Note: the PDK is modified. The flow below ran on IHP SG13G2 with a modified .lib file, in which the cells' delays, pin capacitances and power were randomly rescaled. The results are therefore not those of the original IHP SG13G2. The other PDK files (.lef, .gds, wire RC) are unchanged.

**src/rtl/contador_pkg.sv**
```systemverilog
// ---------------------------------------------------------------------------
// contador_pkg
// Shared definitions for the contador_ext counter block:
//   DIR_UP / DIR_DOWN : encodings of the counting / bounce direction
//   sat_load()        : clamps a parallel-load value into 0..MODULO-1
// ---------------------------------------------------------------------------
package contador_pkg;

  localparam logic DIR_UP   = 1'b1;
  localparam logic DIR_DOWN = 1'b0;

  // Values at or above the modulo saturate to the top of the range so the
  // counter can never hold an out-of-range value after a load.
  function automatic logic [31:0] sat_load(input logic [31:0] value,
                                           input logic [31:0] modulo);
    logic [31:0] res;
    if (value >= modulo) begin
      res = modulo - 32'd1;
    end else begin
      res = value;
    end
    return res;
  endfunction

endpackage

```
**src/rtl/divisor.sv**
```systemverilog
// ---------------------------------------------------------------------------
// divisor
// N-bit free-running prescaler. Produces a one-cycle tick every 2^N enabled
// cycles; pausing ena freezes the count without losing the phase.
// Ports:
//   clk   in   system clock, rising edge
//   rstn  in   asynchronous active-low reset
//   ena   in   advance enable
//   clr   in   synchronous clear (restarts the period)
//   tick  out  high when the count is all ones and ena is high
// ---------------------------------------------------------------------------
module divisor #(
  parameter int N = 22
) (
  input  logic clk,
  input  logic rstn,
  input  logic ena,
  input  logic clr,
  output logic tick
);

  logic [N-1:0] cnt_q;
  logic [N-1:0] cnt_d;

  // The all-ones count wraps to zero naturally on the same cycle as the tick.
  assign tick = ena & (&cnt_q);

  // Next-state selection for the prescaler count.
  always_comb begin
    cnt_d = cnt_q;
    if (clr) begin
      cnt_d = {N{1'b0}};
    end else if (ena) begin
      cnt_d = cnt_q + {{(N-1){1'b0}}, 1'b1};
    end else begin
      cnt_d = cnt_q;
    end
  end

  // Prescaler state register.
  always_ff @(posedge clk or negedge rstn) begin
    if (!rstn) begin
      cnt_q <= {N{1'b0}};
    end else begin
      cnt_q <= cnt_d;
    end
  end

endmodule

```
**src/rtl/contador_ext.sv**
```systemverilog
// ---------------------------------------------------------------------------
// contador_ext
// Prescaled modulo-MODULO counter with enable, up/down direction, saturating
// synchronous load, registered terminal-count pulse and optional ping-pong
// (bounce) mode.
// Build option: define CONTADOR_PINGPONG_EN to compile in the bounce logic
// and its direction register; otherwise pp is ignored.
// Ports:
//   clk   in       system clock, rising edge
//   rstn  in       asynchronous active-low reset
//   ena   in       count enable (freezes prescaler and counter when low)
//   dir   in       1 = up, 0 = down (ignored while bouncing)
//   load  in       synchronous load strobe, wins over a tick
//   din   in [W]   load value, saturated to MODULO-1
//   pp    in       ping-pong select
//   leds  out [W]  registered counter value
//   tc    out      registered one-cycle terminal-count pulse
// ---------------------------------------------------------------------------
module contador_ext
  import contador_pkg::*;
#(
  parameter int N      = 22,
  parameter int W      = 5,
  parameter int MODULO = 32
) (
  input  logic         clk,
  input  logic         rstn,
  input  logic         ena,
  input  logic         dir,
  input  logic         load,
  input  logic [W-1:0] din,
  input  logic         pp,
  output logic [W-1:0] leds,
  output logic         tc
);

  localparam logic [W-1:0] MAX_V  = W'(MODULO - 1);
  localparam logic [W-1:0] ZERO_V = {W{1'b0}};
  localparam logic [W-1:0] ONE_V  = {{(W-1){1'b0}}, 1'b1};

  logic         tick_s;
  logic [W-1:0] leds_q, leds_d;
  logic         tc_q, tc_d;
  logic [W-1:0] norm_leds_s;
  logic         norm_tc_s;

  // A load also restarts the prescaler so the next step is a full period away.
  divisor #(.N(N)) u_divisor (
    .clk  (clk),
    .rstn (rstn),
    .ena  (ena),
    .clr  (load),
    .tick (tick_s)
  );

  // Plain modulo step in the direction given by dir, wrapping at the ends.
  always_comb begin
    norm_leds_s = leds_q;
    norm_tc_s   = 1'b0;
    if (dir == DIR_UP) begin
      if (leds_q == MAX_V) begin
        norm_leds_s = ZERO_V;
        norm_tc_s   = 1'b1;
      end else begin
        norm_leds_s = leds_q + ONE_V;
      end
    end else begin
      if (leds_q == ZERO_V) begin
        norm_leds_s = MAX_V;
        norm_tc_s   = 1'b1;
      end else begin
        norm_leds_s = leds_q - ONE_V;
      end
    end
  end

`ifdef CONTADOR_PINGPONG_EN
  logic bdir_q, bdir_d;

  // Next-state logic: load beats tick; pp picks bounce over plain stepping.
  // The bounce direction is kept while pp is low so re-enabling it resumes
  // in whatever direction it last had.
  always_comb begin
    leds_d = leds_q;
    tc_d   = 1'b0;
    bdir_d = bdir_q;
    if (load) begin
      leds_d = W'(sat_load(32'(din), 32'(MODULO)));
      bdir_d = DIR_UP;
    end else if (tick_s) begin
      if (pp) begin
        if ((bdir_q == DIR_UP) && (leds_q == MAX_V)) begin
          leds_d = MAX_V - ONE_V;
          bdir_d = DIR_DOWN;
          tc_d   = 1'b1;
        end else if ((bdir_q == DIR_DOWN) && (leds_q == ZERO_V)) begin
          leds_d = ONE_V;
          bdir_d = DIR_UP;
          tc_d   = 1'b1;
        end else if (bdir_q == DIR_UP) begin
          leds_d = leds_q + ONE_V;
        end else begin
          leds_d = leds_q - ONE_V;
        end
      end else begin
        leds_d = norm_leds_s;
        tc_d   = norm_tc_s;
      end
    end else begin
      leds_d = leds_q;
    end
  end

  // Bounce direction register.
  always_ff @(posedge clk or negedge rstn) begin
    if (!rstn) begin
      bdir_q <= DIR_UP;
    end else begin
      bdir_q <= bdir_d;
    end
  end
`else
  logic unused_pp_s;
  assign unused_pp_s = pp;

  // Next-state logic: load beats tick; only plain modulo stepping exists.
  always_comb begin
    leds_d = leds_q;
    tc_d   = 1'b0;
    if (load) begin
      leds_d = W'(sat_load(32'(din), 32'(MODULO)));
    end else if (tick_s) begin
      leds_d = norm_leds_s;
      tc_d   = norm_tc_s;
    end else begin
      leds_d = leds_q;
    end
  end
`endif

  // Counter value and terminal-count pulse registers.
  always_ff @(posedge clk or negedge rstn) begin
    if (!rstn) begin
      leds_q <= ZERO_V;
      tc_q   <= 1'b0;
    end else begin
      leds_q <= leds_d;
      tc_q   <= tc_d;
    end
  end

  assign leds = leds_q;
  assign tc   = tc_q;

endmodule

```
**config.mk**
```make
export PLATFORM = ihp-sg13g2
export DESIGN_NAME = contador_ext
export DESIGN_NICKNAME = d
export VERILOG_FILES = /design/src/rtl/contador_pkg.sv /design/src/rtl/divisor.sv /design/src/rtl/contador_ext.sv
export SDC_FILE = /design/constraint.sdc
export NUM_CORES = 1
export LEC_CHECK = 0
export BUFFER_PORTS_ARGS = -buffer_cell sg13g2_buf_2
export CORE_MARGIN = 17
export CORE_UTILIZATION = 57
export DETAILED_ROUTE_END_ITERATION = 8
export LIB_FILES = /design/modified/sg13g2_stdcell_typ_1p20V_25C.lib
export PLACE_DENSITY = 0.8
export SYNTH_ARGS = -nofsm -noshare
export SYNTH_HDL_FRONTEND = slang
export SYNTH_SLANG_ARGS = --single-unit
export TNS_END_PERCENT = 5
```
**constraint.sdc**
```tcl
create_clock -name clk -period 2.49 [get_ports clk]
set_clock_uncertainty 0.2 [all_clocks]
set_input_delay 0 -clock clk [delete_from_list [all_inputs] [get_ports clk]]
set_output_delay 0 -clock clk [all_outputs]
set_load 0.03 [all_outputs]
```
**ihp-sg13g2_excerpts/config.mk**
```make
# From ihp-sg13g2/config.mk (excerpt)
# A value set with ?= is a default, which the design's own settings replace.
export DONT_USE_CELLS += \
sg13g2_lgcp_1 \
sg13g2_sighold \
sg13g2_slgcp_1 \
sg13g2_dfrbp_2
export CORE_MARGIN ?= 17.5
export PLACE_DENSITY ?= 0.65
export MIN_ROUTING_LAYER    ?= Metal2
export MAX_ROUTING_LAYER    ?= Metal5
```
**ihp-sg13g2_excerpts/tech.lef**
```lef
# From ihp-sg13g2/lef/sg13g2_tech.lef (excerpt)
LAYER Metal1
  TYPE ROUTING ;
  DIRECTION HORIZONTAL ;
  PITCH 0.42 ;
  WIDTH 0.16 ;
END Metal1
LAYER Metal2
  TYPE ROUTING ;
  DIRECTION VERTICAL ;
  PITCH 0.48 ;
  WIDTH 0.20 ;
END Metal2
LAYER Metal3
  TYPE ROUTING ;
  DIRECTION HORIZONTAL ;
  PITCH 0.42 ;
  WIDTH 0.20 ;
END Metal3
LAYER Metal4
  TYPE ROUTING ;
  DIRECTION VERTICAL ;
  PITCH 0.48 ;
  WIDTH 0.20 ;
END Metal4
LAYER Metal5
  TYPE ROUTING ;
  DIRECTION HORIZONTAL ;
  PITCH 0.42 ;
  WIDTH 0.20 ;
END Metal5
# From ihp-sg13g2/lef/sg13g2_stdcell.lef (excerpt)
SITE CoreSite
  CLASS CORE ;
  SIZE 0.48 BY 3.78 ;
END CoreSite
```
**ihp-sg13g2_excerpts/setRC.tcl**
```tcl
# From ihp-sg13g2/setRC.tcl (excerpt)
# kohm/um and pF/um, for estimates until the routed wires are extracted.
set_layer_rc -layer Metal2 -resistance 2.53519E-03 -capacitance 1.69121E-04
set_layer_rc -layer Metal3 -resistance 1.54329E-03 -capacitance 1.82832E-04
set_layer_rc -layer Metal4 -resistance 6.31424E-04 -capacitance 1.66454E-04
set_layer_rc -layer Metal5 -resistance 6.84051E-04 -capacitance 8.57431E-05
set_wire_rc -signal -resistance 2.07259E-03 -capacitance 1.73072E-04
set_wire_rc -clock -resistance 2.48603E-03 -capacitance 1.44812E-04
```
**ihp-sg13g2_excerpts/modified/cells.lib**
```liberty
/* modified .lib (not the original values) */
/* Excerpt of the modified library that the flow read. It holds, for a selection of cell families,
   the type with the most instances after synthesis (run 1). Some cells of the worst setup path
   after layout (run 1) are included. Delay tables are given for some arcs of that path, cut to the
   rows and columns near its slews and loads. Further tables are examples, with their first few
   index points only. Other cells, attributes and tables are omitted. */
/* /design/modified/sg13g2_stdcell_typ_1p20V_25C.lib (modified) */
library (sg13g2_stdcell_typ_1p20V_25C) {
  delay_model : table_lookup;
  capacitive_load_unit (1,pf);
  leakage_power_unit : "1pW";
  time_unit : "1ns";
  voltage_unit : "1V";
  nom_voltage : 1.2;
  power_lut_template (POWER_7x7ds1) {
    variable_1 : input_transition_time;
    variable_2 : total_output_net_capacitance;
  }
  lu_table_template (TIMING_DELAY_7x7ds1) {
    variable_1 : input_net_transition;
    variable_2 : total_output_net_capacitance;
  }
  power_lut_template (passive_POWER_7x1ds1) {
    variable_1 : input_transition_time;
  }
  cell (sg13g2_a21oi_1) {
    area : 9.072;
    pin (Y) {
      direction : "output";
      function : "!((A1*A2)+B1)";
      timing () {
        related_pin : "A2";
        timing_sense : negative_unate;
        timing_type : combinational;
        cell_rise (TIMING_DELAY_7x7ds1) {
          index_1 ("0.0186, 0.0966");
          index_2 ("0.001, 0.0234, 0.039");
          values ( \
            "0.0642862, 0.218148, 0.323854", \
            "0.0972557, 0.256975, 0.362846" \
          );
        }
      }
    }
    pin (A1) {
      direction : "input";
      capacitance : 0.00265225;
    }
    pin (A2) {
      direction : "input";
      capacitance : 0.00268355;
    }
    pin (B1) {
      direction : "input";
      capacitance : 0.0025329;
    }
  }
  cell (sg13g2_a22oi_1) {
    area : 10.8486;
    cell_leakage_power : 155.529;
    pin (Y) {
      direction : "output";
      function : "!((A1*A2)+(B1*B2))";
    }
    pin (A1) {
      direction : "input";
      capacitance : 0.00273118;
    }
    pin (A2) {
      direction : "input";
      capacitance : 0.00272421;
    }
    pin (B1) {
      direction : "input";
      capacitance : 0.00267333;
    }
    pin (B2) {
      direction : "input";
      capacitance : 0.00265354;
    }
  }
  cell (sg13g2_and3_1) {
    area : 12.7008;
    cell_leakage_power : 139.329;
    pin (X) {
      direction : "output";
      function : "(A*B*C)";
      timing () {
        related_pin : "C";
        timing_sense : positive_unate;
        timing_type : combinational;
        cell_rise (TIMING_DELAY_7x7ds1) {
          index_1 ("0.0186, 0.0966");
          index_2 ("0.001, 0.0234");
          values ( \
            "0.180191, 0.312067", \
            "0.231, 0.364019" \
          );
        }
      }
    }
    pin (A) {
      direction : "input";
      capacitance : 0.0019525;
    }
    pin (B) {
      direction : "input";
      capacitance : 0.0019361;
    }
    pin (C) {
      direction : "input";
      capacitance : 0.00194231;
    }
  }
  cell (sg13g2_and4_1) {
    area : 14.5152;
    pin (X) {
      direction : "output";
      function : "(A*B*C*D)";
      timing () {
        related_pin : "D";
        timing_sense : positive_unate;
        timing_type : combinational;
        cell_rise (TIMING_DELAY_7x7ds1) {
          index_1 ("0.0966, 0.174, 0.3294");
          index_2 ("0.0234, 0.039, 0.0648");
          values ( \
            "0.438984, 0.518434, 0.645351", \
            "0.476739, 0.556169, 0.683154", \
            "0.536713, 0.617538, 0.744776" \
          );
        }
      }
    }
    pin (A) {
      direction : "input";
      capacitance : 0.00182472;
    }
    pin (B) {
      direction : "input";
      capacitance : 0.00192176;
    }
    pin (C) {
      direction : "input";
      capacitance : 0.00191822;
    }
    pin (D) {
      direction : "input";
      capacitance : 0.00192435;
    }
  }
  cell (sg13g2_buf_1) {
    area : 7.2576;
    cell_leakage_power : 101.492;
    pin (X) {
      direction : "output";
      function : "A";
    }
    pin (A) {
      direction : "input";
      capacitance : 0.00158437;
    }
  }
  cell (sg13g2_buf_2) {
    area : 9.072;
    pin (X) {
      direction : "output";
      function : "A";
      timing () {
        related_pin : "A";
        timing_sense : positive_unate;
        timing_type : combinational;
        cell_rise (TIMING_DELAY_7x7ds1) {
          index_1 ("0.0186, 0.0966");
          index_2 ("0.001, 0.0468, 0.078");
          values ( \
            "0.101484, 0.228426, 0.30764", \
            "0.16925, 0.298149, 0.377276" \
          );
        }
      }
    }
    pin (A) {
      direction : "input";
      capacitance : 0.00183348;
    }
  }
  cell (sg13g2_dfrbpq_1) {
    area : 48.9888;
    cell_leakage_power : 428.833;
    pin (Q) {
      direction : "output";
      function : "IQ";
      timing () {
        related_pin : "CLK";
        timing_sense : non_unate;
        timing_type : rising_edge;
        cell_rise (TIMING_DELAY_7x7ds1) {
          index_1 ("0.0186, 0.0966, 0.174");
          index_2 ("0.001, 0.0234");
          values ( \
            "0.173506, 0.245927", \
            "0.21521, 0.288269", \
            "0.243703, 0.316628" \
          );
        }
      }
    }
    pin (CLK) {
      direction : "input";
      capacitance : 0.00240962;
      internal_power () {
        rise_power (passive_POWER_7x1ds1) {
          index_1 ("0.0186, 0.0966");
          values ( \
            "0.020547, 0.0198285" \
          );
        }
      }
    }
    pin (D) {
      direction : "input";
      capacitance : 0.00123507;
    }
    pin (RESET_B) {
      direction : "input";
      capacitance : 0.00442539;
    }
    ff (IQ,IQN) {
      clear : "RESET_B'";
      clocked_on : "CLK";
      next_state : "D";
    }
  }
  cell (sg13g2_dlygate4sd3_1) {
    area : 16.3296;
    pin (X) {
      direction : "output";
      function : "A";
      timing () {
        related_pin : "A";
        timing_sense : positive_unate;
        timing_type : combinational;
        cell_rise (TIMING_DELAY_7x7ds1) {
          index_1 ("0.0186, 0.0966");
          index_2 ("0.001, 0.0234");
          values ( \
            "0.624542, 0.765549", \
            "0.698061, 0.839136" \
          );
        }
      }
    }
    pin (A) {
      direction : "input";
      capacitance : 0.00105123;
    }
  }
  cell (sg13g2_inv_1) {
    area : 5.4432;
    cell_leakage_power : 54.8128;
    pin (Y) {
      direction : "output";
      function : "!(A)";
      timing () {
        related_pin : "A";
        timing_sense : negative_unate;
        timing_type : combinational;
        cell_rise (TIMING_DELAY_7x7ds1) {
          index_1 ("0.0186, 0.0966, 0.174");
          index_2 ("0.001, 0.0234, 0.039");
          values ( \
            "0.0304358, 0.125647, 0.189643", \
            "0.0589534, 0.188521, 0.255066", \
            "0.0731998, 0.238324, 0.312631" \
          );
        }
      }
    }
    pin (A) {
      direction : "input";
      capacitance : 0.00243733;
    }
  }
  cell (sg13g2_mux2_1) {
    area : 18.144;
    cell_leakage_power : 394.142;
    pin (X) {
      direction : "output";
      function : "(!S*A0)+(S*A1)";
      timing () {
        related_pin : "A0";
        timing_sense : positive_unate;
        timing_type : combinational;
        cell_rise (TIMING_DELAY_7x7ds1) {
          index_1 ("0.0186, 0.0966, 0.174");
          index_2 ("0.001, 0.0234, 0.039");
          values ( \
            "0.101091, 0.191455, 0.248255", \
            "0.146533, 0.237323, 0.294246", \
            "0.177456, 0.269389, 0.326495" \
          );
        }
      }
    }
    pin (A0) {
      direction : "input";
      capacitance : 0.0020298;
    }
    pin (A1) {
      direction : "input";
      capacitance : 0.00210577;
    }
    pin (S) {
      direction : "input";
      capacitance : 0.00368673;
    }
  }
  cell (sg13g2_nand3_1) {
    area : 9.072;
    pin (Y) {
      direction : "output";
      function : "!(A*B*C)";
      timing () {
        related_pin : "C";
        timing_sense : negative_unate;
        timing_type : combinational;
        cell_fall (TIMING_DELAY_7x7ds1) {
          index_1 ("0.174, 0.3294");
          index_2 ("0.001, 0.0234, 0.039");
          values ( \
            "0.114872, 0.28771, 0.396568", \
            "0.141736, 0.339743, 0.454872" \
          );
        }
      }
    }
    pin (A) {
      direction : "input";
      capacitance : 0.00239021;
    }
    pin (B) {
      direction : "input";
      capacitance : 0.00249788;
    }
    pin (C) {
      direction : "input";
      capacitance : 0.00247271;
    }
  }
  cell (sg13g2_nand4_1) {
    area : 10.8864;
    cell_leakage_power : 135.526;
    pin (Y) {
      direction : "output";
      function : "!(A*B*C*D)";
    }
    pin (A) {
      direction : "input";
      capacitance : 0.00238295;
    }
    pin (B) {
      direction : "input";
      capacitance : 0.00249858;
    }
    pin (C) {
      direction : "input";
      capacitance : 0.00251413;
    }
    pin (D) {
      direction : "input";
      capacitance : 0.00248945;
    }
  }
  cell (sg13g2_nor2_1) {
    area : 7.2576;
    cell_leakage_power : 99.5082;
    pin (Y) {
      direction : "output";
      function : "!(A+B)";
      timing () {
        related_pin : "A";
        timing_sense : negative_unate;
        timing_type : combinational;
        cell_rise (TIMING_DELAY_7x7ds1) {
          index_1 ("0.0186, 0.0966, 0.174");
          index_2 ("0.001, 0.0234, 0.039");
          values ( \
            "0.0675361, 0.278396, 0.422941", \
            "0.105633, 0.328504, 0.473535", \
            "0.126333, 0.372226, 0.519106" \
          );
        }
      }
      internal_power () {
        related_pin : "B";
        rise_power (POWER_7x7ds1) {
          index_1 ("0.0186, 0.0966, 0.174");
          index_2 ("0.001, 0.0234");
          values ( \
            "0.00326349, 0.00387389", \
            "0.00314161, 0.00350383", \
            "0.00336674, 0.00347151" \
          );
        }
      }
    }
    pin (A) {
      direction : "input";
      capacitance : 0.00279743;
    }
    pin (B) {
      direction : "input";
      capacitance : 0.00268554;
    }
  }
  cell (sg13g2_o21ai_1) {
    area : 9.072;
    cell_leakage_power : 201.358;
    pin (Y) {
      direction : "output";
      function : "!((A1+A2)*B1)";
      timing () {
        related_pin : "A1";
        timing_sense : negative_unate;
        timing_type : combinational;
        cell_rise (TIMING_DELAY_7x7ds1) {
          index_1 ("0.0186, 0.0966, 0.174");
          index_2 ("0.001, 0.0234, 0.039");
          values ( \
            "0.0782046, 0.261644, 0.387251", \
            "0.111558, 0.299557, 0.425496", \
            "0.133244, 0.332005, 0.458405" \
          );
        }
      }
    }
    pin (A1) {
      direction : "input";
      capacitance : 0.00289953;
    }
    pin (A2) {
      direction : "input";
      capacitance : 0.00287292;
    }
    pin (B1) {
      direction : "input";
      capacitance : 0.00276028;
    }
  }
  cell (sg13g2_or3_1) {
    area : 12.7008;
    cell_leakage_power : 104.854;
    pin (X) {
      direction : "output";
      function : "(A+B+C)";
      timing () {
        related_pin : "C";
        timing_sense : positive_unate;
        timing_type : combinational;
        cell_fall (TIMING_DELAY_7x7ds1) {
          index_1 ("0.174, 0.3294");
          index_2 ("0.001, 0.0234");
          values ( \
            "0.323799, 0.474855", \
            "0.39279, 0.54817" \
          );
        }
      }
    }
    pin (A) {
      direction : "input";
      capacitance : 0.0025164;
    }
    pin (B) {
      direction : "input";
      capacitance : 0.0024518;
    }
    pin (C) {
      direction : "input";
      capacitance : 0.00233099;
    }
  }
  cell (sg13g2_xor2_1) {
    area : 14.5152;
    cell_leakage_power : 179.272;
    pin (X) {
      direction : "output";
      function : "(A^B)";
      timing () {
        related_pin : "A";
        timing_sense : non_unate;
        timing_type : combinational;
        cell_rise (TIMING_DELAY_7x7ds1) {
          index_1 ("0.0186, 0.0966");
          index_2 ("0.001, 0.0234, 0.039");
          values ( \
            "0.100422, 0.326041, 0.480566", \
            "0.149351, 0.382642, 0.53767" \
          );
        }
      }
      internal_power () {
        related_pin : "B";
        rise_power (POWER_7x7ds1) {
          index_1 ("0.0186, 0.0966, 0.174");
          index_2 ("0.001, 0.0234, 0.039");
          values ( \
            "0.00875743, 0.00824142, 0.00797464", \
            "0.0078986, 0.00783018, 0.00765782", \
            "0.00770678, 0.00773288, 0.00760639" \
          );
        }
      }
    }
    pin (A) {
      direction : "input";
      capacitance : 0.00459622;
    }
    pin (B) {
      direction : "input";
      capacitance : 0.00410849;
    }
  }
}
```
The following results are with the modified .lib, not the original.
Word-level counts from Yosys, hierarchy flattened. Index checks and enable logic that the tools add are counted.

$add $sub $neg: 3. Eq/ne operators: 1. Multiplexer cells: 12. Bitwise gates (word level): 1. Reductions and logical operators: 4.

Operators by type and width (count): $mux 22 (2); $mux 5 (5); $add 22x1->22 const B (1); $reduce_and 22->1 (1); $add 5x1->5 const B (1); $eq 5x5->1 const B (1); $logic_not 5->1 (1); $mux 1 (5); $sub 5x1->5 const B (1); $reduce_bool 2->1 (2); $and 1x1->1 (1).

Bits in registers: 28. Input bits: 11.

Depth between registers and ports, before layout. Gate-level depths: netlist (run 1).

Depth after elaboration: 5. Gate-level depth with buffers: 7. Depth with buffers taken out: 5.

Hierarchy. A second synthesis (run 1) with hierarchy kept.

Cell total of the unflattened synthesis: 153. Area, all modules: 2701.6 um^2.

By module, submodules not included: divisor (instances 1, cells each 114, area an instance 2061.2 um^2); contador_ext (instances 1, cells each 39, area an instance 640.4 um^2).

Worst setup path after synthesis (run 1). No wires, ideal clock.

Path kind: reg-to-reg. Start: reg u_divisor.cnt_q[0]. End: reg u_divisor.cnt_q[20]. Setup time: 148 ps. Data arrival time: 1587 ps. Setup slack: 555 ps. Stages on the path, launching flop included: 8. Period minus slack after synthesis: 1935 ps. Path through: dfrbpq_1 -> and3_1 -> buf_8 -> and4_1 -> buf_8 -> nand3_1 -> or3_1 -> a21oi_1.

Word-level cells in the longest chain between the ends: 3.

Ends and longest elaborated chain: start, declared (line divisor.sv:22) `logic [N-1:0] cnt_q;`; start signal, assigned (line divisor.sv:43) `cnt_q <= {N{1'b0}};`; start signal, assigned (line divisor.sv:45) `cnt_q <= cnt_d;`; $add 22x1->22 (line divisor.sv:34) `cnt_d = cnt_q + {{(N-1){1'b0}}, 1'b1};`; $mux 22 (line divisor.sv:33) `end else if (ena) begin`; $mux 22 (line divisor.sv:31) `if (clr) begin`.

No other way between the ends. The select of a mux whose other input is x is not followed. A chain may end at the register's enable or synchronous reset.

Final worst setup path (run 1).
Start: in ena. End: reg u_divisor.cnt_q[20].

Word-level cells in the longest chain between the ends: 1.

Ends and longest elaborated chain: start, declared (line contador_ext.sv:28) `input logic ena,`; $reduce_bool 2->1 (no source line).

No other way between the ends.

Use of the excerpt's cells after synthesis (run 1).
Cells by type: dfrbpq_1 (count 28, area 1371.7 um^2); nor2_1 (count 24, area 174.2 um^2); xor2_1 (count 17, area 246.8 um^2); nand4_1 (count 10, area 108.9 um^2); nand3_1 (count 7, area 63.5 um^2); buf_1 (count 6, area 43.5 um^2); and3_1 (count 5, area 63.5 um^2); o21ai_1 (count 4, area 36.3 um^2); mux2_1 (count 3, area 54.4 um^2); and4_1 (count 2, area 29.0 um^2); or3_1 (count 2, area 25.4 um^2); a22oi_1 (count 2, area 21.7 um^2); inv_1 (count 2, area 10.9 um^2); a21oi_1 (count 1, area 9.1 um^2); types not in the excerpt (8) (count 32, area 393.7 um^2); total (count 145, area 2652.6 um^2).

Cell delays on the worst setup path of the routed design (run 1). Loads are pin plus wire capacitance. Wire resistance can move a delay away from a plain table lookup.

Path kind: input-to-reg. Input arrival: 0.0000 ns.

Arcs: dlygate4sd3_1 (pins A to X, edge in and out rise to rise, wire delay to the input 0.0000 ns, input slew 0.0000 ns, load 0.0025 pF, cell delay 0.6165 ns, output arrival 0.6166 ns); buf_2 (pins A to X, edge in and out rise to rise, wire delay to the input 0.0000 ns, input slew 0.0595 ns, load 0.0125 pF, cell delay 0.1692 ns, output arrival 0.7857 ns); and3_1 (pins C to X, edge in and out rise to rise, wire delay to the input 0.0001 ns, input slew 0.0678 ns, load 0.0152 pF, cell delay 0.2962 ns, output arrival 1.0821 ns); and4_1 (pins D to X, edge in and out rise to rise, wire delay to the input 0.0003 ns, input slew 0.1355 ns, load 0.0325 pF, cell delay 0.5040 ns, output arrival 1.5863 ns); nand3_1 (pins C to Y, edge in and out rise to fall, wire delay to the input 0.0004 ns, input slew 0.2591 ns, load 0.0112 pF, cell delay 0.2144 ns, output arrival 1.8011 ns); or3_1 (pins C to X, edge in and out fall to fall, wire delay to the input 0.0001 ns, input slew 0.2036 ns, load 0.0033 pF, cell delay 0.3528 ns, output arrival 2.1540 ns); a21oi_1 (pins A2 to Y, edge in and out fall to rise, wire delay to the input 0.0000 ns, input slew 0.0758 ns, load 0.0028 pF, cell delay 0.1010 ns, output arrival 2.2550 ns).

Data arrival time: 2.2550 ns. Required time: 2.5422 ns. Setup slack: 0.2871 ns.

The following results are with the modified .lib, not the original.
==> results.tsv, run 1 <==
stage	metric	value	unit
outcome	status	completed	
worst_hold_path	worstHoldPathType	register to register	
timing	setup_viol_count_final	0	
synth	yosysMostFrequentCell	dfrbpq_1	
synth	ys.flop_type	dfrbpq_1	
setup_path	worstPathMaxFanout	8	
setup_path	arrival	2.26	ns
synth	ys.warnings.count	1	
die	die_area	10400	um^2
timing	holdWs	0.191	ns
timing	tns	0	ns
final_layout	final_util	68.1	%
route	wl_metal4	104	um
setup_path	required	2.54	ns
timing	drv_slew	0	
route	wl_per_cell	22.5	um
route	firstDrtPassIters	4	
pwr	leakage	0.139	uW
synth	synth_area_leaders	dfrbpq_1 (52%), xor2_1 (9.3%), nor2_1 (6.6%)	
synth	synth_area_leader_cell	dfrbpq_1	
route	drt_iter0_drc	62	
setup_path	start_kind	input pin	
synth	yosysUniqueCellTypes	22	
timing	slew_headroom	83.3	%
global_routing	grt_pass1_wl	6650	um
route	vias	1130	
route	via_per_inst	6.42	
clock_network	clk_latency	0.40	ns
clock_network	cts_buffer_depth	2	
synth	syn_nets	156	
final_layout	area_delta_synth_final	11.7	%
clock_network	post_cts_resize_count	0	
die	die_x	102	um
clock_network	cts-root-buf	buf_2	
die	nWellTaps	0	
route	wl_metal3	1600	um
die	initial_core_util	61.0	%
route	wl	3960	um
die	core	4350	um^2
timing	worstMarginPinSlew	0.418	ns
final_layout	final_nets	189	
synth	yosysTopAreaCellShare	51.7	%
global_routing	antenna_found_initial	0	
timing	drv_fanout	0	
place	hpwl	2860	um
clock_network	numClockSinks	28	
timing	max_freq	0.454	GHz
route	wl_metal2	2260	um
synth	synthTopCellsByCount	dfrbpq_1 (28), nor2_1 (24), xor2_1 (17)	
final_layout	drive_gt1_share	13.1	%
clock_network	numCtsBuffers	5	
die	fp-row-count	17	
setup_path	crit_type	input pin to register	
pwr	vdd_drop_max	4.11	mV
timing	layout_worst_path_cycle_share	88.5	%
global_routing	grt_pass1_vias	1147	
route	antenna_left	0	
die	ios	17	
synth	synth-seq-cells	28	
clock_network	clkSlewWorstSetupHoldPaths	0.12	ns
place	port_buffers	15	
timing	hold_violations	0	
route	highest_layer	Metal4	
pwr	p_per_area	445	nW/um^2
timing	min_period	2.20	ns
global_routing	overflow	0	
die	fp.dieH	102	um
synth	syn-instance-count	145	
route	route.detailed.drc	0	
global_routing	grt_max_degree	9	
setup_path	cp-end-kind	register	
synth	ys_seq_area_share	51.7	%
timing	rsz0062_at_grt	false	
final_layout	n_antenna_cell	0	
clock_network	cts_tree	built	
synth	synth.cell_area	2650	um^2
pwr	power	1320	uW
clock_network	htree_levels	2	
global_routing	grtUsageTotal	5.66	%
place	finalWeightedCongestion	0.457	
flow_run	cap_violations	0	
synth	syn_area_per_cell	18.3	um^2
[kinds of logic (layout without fill, tap and decap cells)]
logic type / Yosys count / after routing / share of synthesized area, %
and+or+nand+nor: 70 / 70 / 25.1
DFF: 28 / 28 / 51.7
xor gates and xnor gates: 27 / 27 / 14.8
buffers and inverters: 10 / 41 / 3.83
AOI/OAI and AO/OA: 7 / 7 / 2.53
muxes: 3 / 3 / 2.05
[through the flow]
stage | cell area, um^2 | cells | worst slack (ns)
floorplan | 2650 | 145 | 0.555
global placement | 2770 | 162 | 0.440
detailed placement | 2770 | 162 | 0.362
global route | 2960 | 176 | 0.118
finish | 2960 | 176 | 0.287
CTS | 2960 | 176 | 0.291
[sequential cells by signal, summed over array words and instances (netlist names)]
register	count
u_divisor.cnt_q	22
leds	5
tc	1
[what timing repair did]
action,CTS,global route
hold buffers,9,0
hold endpoints to repair,15,0
setup buffers,0,0
[path summary, 6_finish.rpt]
path                                            startpoint                         endpoint  slack (ns)  depth (start not counted)
max                                                    ena  u_divisor.cnt_q[20]$_DFFE_PN0P_        0.29                          7
min                        u_divisor.cnt_q[20]$_DFFE_PN0P_  u_divisor.cnt_q[20]$_DFFE_PN0P_        0.19                          2
max reg2reg                 u_divisor.cnt_q[4]$_DFFE_PN0P_  u_divisor.cnt_q[13]$_DFFE_PN0P_        0.29                          6
min reg2reg                u_divisor.cnt_q[20]$_DFFE_PN0P_  u_divisor.cnt_q[20]$_DFFE_PN0P_        0.19                          2
max in group asynchronous                             rstn   u_divisor.cnt_q[1]$_DFFE_PN0P_        1.15                          3
min in group asynchronous                             rstn  u_divisor.cnt_q[13]$_DFFE_PN0P_        0.42                          2
[placed cells by master (no fill, tap or decap)]
cell / Yosys / final
a21oi_1: 1 / 1
a22oi_1: 2 / 2
and2_1: 3 / 3
and3_1: 5 / 5
and4_1: 2 / 2
buf_1: 6 / 10
buf_2: 0 / 20
dfrbpq_1: 28 / 28
dlygate4sd3_1: 0 / 9
inv_1: 2 / 2
mux2_1: 3 / 3
nand2_1: 9 / 9
nand3_1: 7 / 7
nand4_1: 10 / 10
nor2_1: 24 / 24
nor3_1: 3 / 3
nor3_2: 1 / 1
nor4_1: 2 / 2
nor4_2: 2 / 2
o21ai_1: 4 / 4
or3_1: 2 / 2
xnor2_1: 10 / 10
xor2_1: 17 / 17
[metal layers]
| metal | vias up | track usage (%) |
|---|---|---|
| Metal5 | - | 0 |
| Metal1 | 580 | - |
| Metal2 | 531 | 15.1 |
| Metal3 | 19 | 8.29 |
| Metal4 | 0 | 0.187 |
[power breakdown]
part / internal [uW] / switching [uW]
combinational: 33.0 / 28.4
sequential: 1130 / 6.37
clock: 43.0 / 80.6
[layout make-up]
| type | count | area (um^2) |
|---|---|---|
| clock buffers | 5 | 45.4 |
| fillers | 210 | 1390 |
| inverters | 2 | 10.9 |
| multi-input cells | 107 | 1180 |
| flip-flops and latches | 28 | 1370 |
| repair buffers | 34 | 356 |
[worst max-delay path, cell delays in order]
cell and delay (ns):
dlygate4sd3_1 0.62, buf_2 0.17, and3_1 0.30, and4_1 0.50, nand3_1 0.21, or3_1 0.35
a21oi_1 0.10
(Power assumes the default switching activity.)
==> inputs of run 2 (changes only) <==
CORE_UTILIZATION = 58   (was 57)
PLACE_DENSITY = 0.81   (was 0.8)
SYNTH_HIERARCHICAL = 1   (was unset)
The following results are with the modified .lib, not the original.
==> run 2 against run 1 <==
Effect of this change:
- die area is essentially flat
- power grew 0.32%
- setup slack lost 0.13 ns
- clock power is essentially flat
- register-to-register slack lost 0.13 ns
- wire length grew 15%
- first-iteration DRC count grew 77%
- global-route usage grew 0.70 points
- largest power group unchanged
==> results.tsv, run 2 <==
stage	metric	value	unit
setup_path	slowest_delay	0.44	ns
route	wl_metal3	1680	um
die	ios	17	
worst_hold_path	worstHoldPathType	input pin to register	
worst_hold_path	min_delay_path_depth	4	
setup_path	crit_type	register to register	
final_layout	final_cells	192	
setup_path	cp-end-kind	register	
setup_path	arrival	2.38	ns
synth	ys.flop_type	dfrbpq_1	
timing	tns	0	ns
setup_path	r2r_cells	7	
clock_network	clk_latency	0.38	ns
global_routing	overflow	0	
final_layout	largest_register_ff_count	22	
route	via_per_inst	6.66	
route	firstDrtPassIters	4	
timing	drv_slew	0	
synth	ys.warnings.count	4	
timing	layout_worst_path_cycle_share	93.6	%
final_layout	n_antenna_cell	0	
route	vias	1279	
synth	ys_seq_area_share	50.8	%
pwr	p_per_area	427	nW/um^2
route	route.detailed.drc	0	
timing	rsz0062_at_grt	false	
pwr	power	1320	uW
outcome	status	completed	
final_layout	most-common-layout-cells	dfrbpq_1 (28), buf_2 (21), o21ai_1 (15), nor2_1 (15)	
setup_path	start_kind	register	
timing	worstMarginPinSlew	0.378	ns
synth	syn-instance-count	153	
die	fp-row-count	17	
synth	yosysTopAreaCellShare	50.8	%
synth	synth_area_leader_cell	dfrbpq_1	
global_routing	grt_max_degree	9	
place	hpwl	2920	um
route	wl_per_cell	23.8	um
clock_network	clkSlewWorstSetupHoldPaths	0.13	ns
setup_path	r2r-end	leds[1]$_DFFE_PN0P_	
die	initial_core_util	62.1	%
setup_path	cp_slowest_cell	and4_2	
synth	synthTopCellsByCount	dfrbpq_1 (28), nor2_1 (15), o21ai_1 (15)	
final_layout	largest_register	u_divisor/cnt_q	
route	wl_metal2	2640	um
route	antenna_left	0	
setup_path	required	2.54	ns
setup_path	rr_startpoint	u_divisor/cnt_q[1]$_DFFE_PN0P_	
place	finalWeightedCongestion	0.490	
pwr	leakage	0.124	uW
global_routing	grt_pass1_wl	7490	um
synth	syn_area_per_cell	17.7	um^2
route	drt_iter0_drc	110	
final_layout	nFillCells	202	
pwr	vdd_drop_max	2.62	mV
timing	hold_violations	0	
route	wl_metal4	252	um
timing	setup_viol_count_final	0	
final_layout	drive_gt1_share	15.6	%
global_routing	grt_pass1_vias	1245	
global_routing	antenna_found_initial	0	
setup_path	path_depth	7	
synth	synth.cell_area	2700	um^2
synth	yosysMostFrequentCell	dfrbpq_1	
clock_network	numClockSinks	28	
die	fp.dieH	102	um
setup_path	cp.buffers_inverters	1	
setup_path	reg2reg_slack	0.16	ns
setup_path	critical_path.top_delay_family	simple AND/OR/NAND/NOR gates	
timing	slew_headroom	84.9	%
route	wl	4560	um
setup_path	path_cells	and4_2 > nand4_1 > nor3_2 > inv_1 > nor2_1 > xnor2_1 > o21ai_1	
setup_path	worstPathMaxFanout	8	
timing	drv_fanout	0	
final_layout	layout_commonest_cell	dfrbpq_1	
timing	max_freq	0.429	GHz
final_layout	final_util	71.2	%
clock_network	cts_buffer_depth	2	
final_layout	final_nets	205	
clock_network	cts_tree	built	
flow_run	cap_violations	0	
place	placed_cells	172	
worst_hold_path	worstHoldStart	ena	
final_layout	area_delta_synth_final	14.6	%
timing	min_period	2.33	ns
clock_network	cts-root-buf	buf_2	
synth	synth_area_leaders	dfrbpq_1 (51%), xor2_1 (6.4%), o21ai_1 (5.0%)	
synth	yosysUniqueCellTypes	28	
worst_hold_path	hold_path_end	u_divisor/cnt_q[3]$_DFFE_PN0P_	
clock_network	numCtsBuffers	5	
die	nWellTaps	0	
die	die_x	102	um
synth	synth-seq-cells	28	
die	die_area	10500	um^2
synth	syn_nets	164	
place	port_buffers	15	
global_routing	grtUsageTotal	6.36	%
clock_network	htree_levels	2	
die	core	4350	um^2
## run 2: cell types whose count changed after synthesis, moves of 5 or more
cell / delta
o21ai_1: +11
nor2_1: -9
a21oi_1: +8
xor2_1: -5
## run 2: logic make-up (layout without fill, tap and decap cells)
logic type,after synthesis,after routing,share of synthesized area [%]
xor gates and xnor gates,18,18,9.67
DFF,28,28,50.8
buffers and inverters,12,51,4.90
AOI/OAI and AO/OA,26,26,8.86
muxes,1,1,0.672
and+or+nand+nor,68,68,25.1
## run 2: power by group
part	switching (uW)	internal, uW	total (uW)
clock	79.8	43.0	123
sequential	8.34	1130	1130
combinational	29.6	34.9	64.6
total	118	1200	1320
## run 2: routing by layer
metal   track usage [%]  vias up  share of wire, %
Metal3             8.02       44                37
Metal2             18.6      600                58
Metal4            0.373        0               5.5
Metal1                -      635                 -
Metal5                0        -                 0
## run 2: how the worst max path moves through the flow
stage / start / endpoint / slack [ns]
2_1_floorplan: u_divisor/cnt_q[14]$_DFFE_PN0P_ / leds[4]$_DFFE_PN0P_ / 0.13
3_3_place_gp: u_divisor/cnt_q[14]$_DFFE_PN0P_ / leds[4]$_DFFE_PN0P_ / 0.24
3_5_place_dp: u_divisor/cnt_q[4]$_DFFE_PN0P_ / leds[2]$_DFFE_PN0P_ / 0.20
4_1_cts: u_divisor/cnt_q[4]$_DFFE_PN0P_ / leds[4]$_DFFE_PN0P_ / 0.11
5_1_grt: u_divisor/cnt_q[10]$_DFFE_PN0P_ / leds[2]$_DFFE_PN0P_ / 0.03
6_report: u_divisor/cnt_q[1]$_DFFE_PN0P_ / leds[1]$_DFFE_PN0P_ / 0.16
## run 2: area by class of cell
cell class | count | area, um^2 | area share (%)
inverter | 4 | 21.8 | 0.703
clock buffer | 5 | 45.4 | 1.46
timing repair buffer | 42 | 452 | 14.6
sequential | 28 | 1370 | 44.3
multi-input combinational | 113 | 1210 | 39.0
## run 2: tightest hold or removal path: cells and delay by family
family / cells / cell delay [ns]
buffers and inverters: 1 / 0.11
and+or+nand+nor: 2 / 0.32
xor gates and xnor gates: 1 / 0.17
## run 2: stage by stage
step | area (um^2) | setup WS [ns] | hold WS (ns)
floorplan | 2700 | 0.133 | -0.126
global placement | 2810 | 0.242 | 0.0319
detailed placement | 2810 | 0.204 | 0.0330
CTS | 3070 | 0.113 | 0.00882
global route | 3100 | 0.0349 | 0.0383
finish | 3100 | 0.160 | 0.0384
## run 2: timing repair
item / CTS / global route
resized for setup: 0 / 3
endpoints found under the setup margin: 0 / 4
hold buffers: 13 / 0
setup buffers: 0 / 2
endpoints found under the hold margin: 17 / 0
==> inputs of run 3 (changes only) <==
RECOVER_POWER = 50   (was unset)
The following results are with the modified .lib, not the original.
==> run 3 against run 2 <==
Effect of this change:
- count of clock-buffer cells in the layout unchanged
- maximum frequency up 0.21%
- first-iteration DRC count up 2.7%
- hold slack better by 0.0090 ns
- register-to-register slack about the same
- sequential cell count unchanged
- setup slack better by 0.0049 ns
- core utilization down 0.29 points
- sequential power about the same
- combinational power down 3%
- design area down 0.41%
- wire length down 0.85%
==> results.tsv, run 3 (synthesized netlist as in run 2, its figures left out) <==
stage	metric	value	unit
die	fp.dieH	102	um
flow_run	cap_violations	0	
clock_network	clk_latency	0.38	ns
place	dpl_cell_area	2810	um^2
route	antenna_left	0	
setup_path	required	2.52	ns
outcome	status	completed	
setup_path	crit_top_cell	o21ai_1	
route	wl_per_cell	23.6	um
timing	hold_violations	0	
clock_network	cts-root-buf	buf_2	
clock_network	numCtsBuffers	5	
final_layout	drive_gt1_share	12.0	%
setup_path	r2r-end	leds[2]$_DFFE_PN0P_	
clock_network	numClockSinks	28	
route	wl_metal3	1660	um
timing	setup_viol_count_final	0	
setup_path	rr_startpoint	u_divisor/cnt_q[1]$_DFFE_PN0P_	
timing	slew_headroom	84.7	%
die	fp-row-count	17	
timing	max_freq	0.430	GHz
final_layout	largest_register_ff_count	22	
route	drt_iter0_drc	113	
global_routing	grt_pass1_vias	1245	
setup_path	slowest_delay	0.44	ns
pwr	p_per_area	428	nW/um^2
final_layout	layout_commonest_cell	dfrbpq_1	
setup_path	crit_type	register to register	
timing	min_period	2.33	ns
global_routing	grt_max_degree	9	
route	route.detailed.drc	0	
setup_path	cp_slowest_cell	and4_2	
pwr	leakage	0.123	uW
die	core	4350	um^2
route	firstDrtPassIters	4	
route	highest_layer	Metal4	
global_routing	overflow	0	
route	vias	1295	
timing	rsz0062_at_grt	false	
setup_path	reg2reg_slack	0.16	ns
route	wl	4530	um
timing	worstMarginPinSlew	0.383	ns
setup_path	worstPathMaxFanout	8	
worst_hold_path	worstHoldPathType	input pin to register	
timing	drv_slew	0	
setup_path	r2r_cells	7	
global_routing	antenna_found_initial	0	
clock_network	htree_levels	2	
clock_network	cts_buffer_depth	2	
route	via_per_inst	6.74	
timing	layout_worst_path_cycle_share	93.4	%
worst_hold_path	hold_path_end	u_divisor/cnt_q[3]$_DFFE_PN0P_	
setup_path	arrival	2.36	ns
die	ios	17	
global_routing	grtUsageTotal	6.36	%
timing	drv_fanout	0	
setup_path	cp-end-kind	register	
final_layout	largest_register	u_divisor/cnt_q	
place	hpwl	2920	um
final_layout	n_antenna_cell	0	
final_layout	most-common-layout-cells	dfrbpq_1 (28), buf_1 (20), o21ai_1 (15), nor2_1 (15), buf_2 (14)	
die	die_area	10500	um^2
final_layout	area_delta_synth_final	14.2	%
pwr	vdd_drop_max	2.62	mV
route	wl_metal2	2570	um
clock_network	cts_tree	built	
die	die_x	102	um
place	finalWeightedCongestion	0.490	
setup_path	path_cells	and4_2 > nand4_1 > nor3_2 > buf_2 > o21ai_1 > xor2_1 > o21ai_1	
timing	tns	0	ns
setup_path	start_kind	register	
worst_hold_path	worstHoldStart	ena	
global_routing	grt_pass1_wl	7490	um
worst_hold_path	min_delay_path_depth	4	
die	nWellTaps	0	
clock_network	clkSlewWorstSetupHoldPaths	0.14	ns
final_layout	final_nets	205	
place	port_buffers	15	
final_layout	fin_area	3080	um^2
route	wl_metal4	293	um
die	initial_core_util	62.1	%
-- run 3: cell types whose count changed in the layout (fill, tap and decap cells not counted) --
cell   change
buf_1      +7
buf_2      -7
-- run 3: final cells by class --
type                       count  area, um^2
multi-input combinational    113        1210
clock buffer                   5        45.4
inverter                       4        21.8
sequential                    28        1370
timing repair buffer          42         439
fill                         204        1260
-- run 3: worst max path at each step --
stage | to | start | slack (ns) | cells past startpoint
6_report | leds[2]$_DFFE_PN0P_ | u_divisor/cnt_q[1]$_DFFE_PN0P_ | 0.16 | 7
5_1_grt | leds[2]$_DFFE_PN0P_ | u_divisor/cnt_q[10]$_DFFE_PN0P_ | 0.03 | 7
4_1_cts | leds[4]$_DFFE_PN0P_ | u_divisor/cnt_q[4]$_DFFE_PN0P_ | 0.11 | 6
3_5_place_dp | leds[2]$_DFFE_PN0P_ | u_divisor/cnt_q[4]$_DFFE_PN0P_ | 0.20 | 7
3_3_place_gp | leds[4]$_DFFE_PN0P_ | u_divisor/cnt_q[14]$_DFFE_PN0P_ | 0.24 | 6
2_1_floorplan | leds[4]$_DFFE_PN0P_ | u_divisor/cnt_q[14]$_DFFE_PN0P_ | 0.13 | 7
-- run 3: worst max-delay path, delay by kind of cell (launching register included) --
family | cells | cell delay, ns
AOI/OAI and AO/OA | 2 | 0.26
xor gates and xnor gates | 1 | 0.22
buffers and inverters | 1 | 0.25
DFF | 1 | 0.27
and+or+nand+nor | 3 | 0.98
-- run 3: layer usage --
metal	track usage, %	vias up
Metal3	8.02	56
Metal5	0	-
Metal1	-	636
Metal4	0.373	0
Metal2	18.6	603
-- run 3: power breakdown --
group | switching [uW] | internal (uW) | total, uW
Sequential | 8.26 | 1130 | 1130
Combinational | 29.7 | 33.2 | 62.9
Clock | 79.3 | 43.1 | 123
-- run 3: repair_timing --
item                                    4_1_cts  5_1_grt
endpoints found under the setup margin        0        4
hold buffers                                 13        0
endpoints found under the hold margin        17        0
resized for setup                             0        3
setup buffers                                 0        2
-- run 3: per-stage QoR --
stage	power, uW	setup WS (ns)	util [%]	hold WS, ns	std cells
final	1320	0.164	70.9	0.0475	192
after floorplan	1200	0.133	-	-0.126	153
after global placement	1220	0.242	64.7	0.0319	172
after detailed placement	1220	0.204	64.7	0.0330	172
after global routing	1340	0.0349	70.9	0.0383	192
after CTS	1320	0.113	70.6	0.00882	190
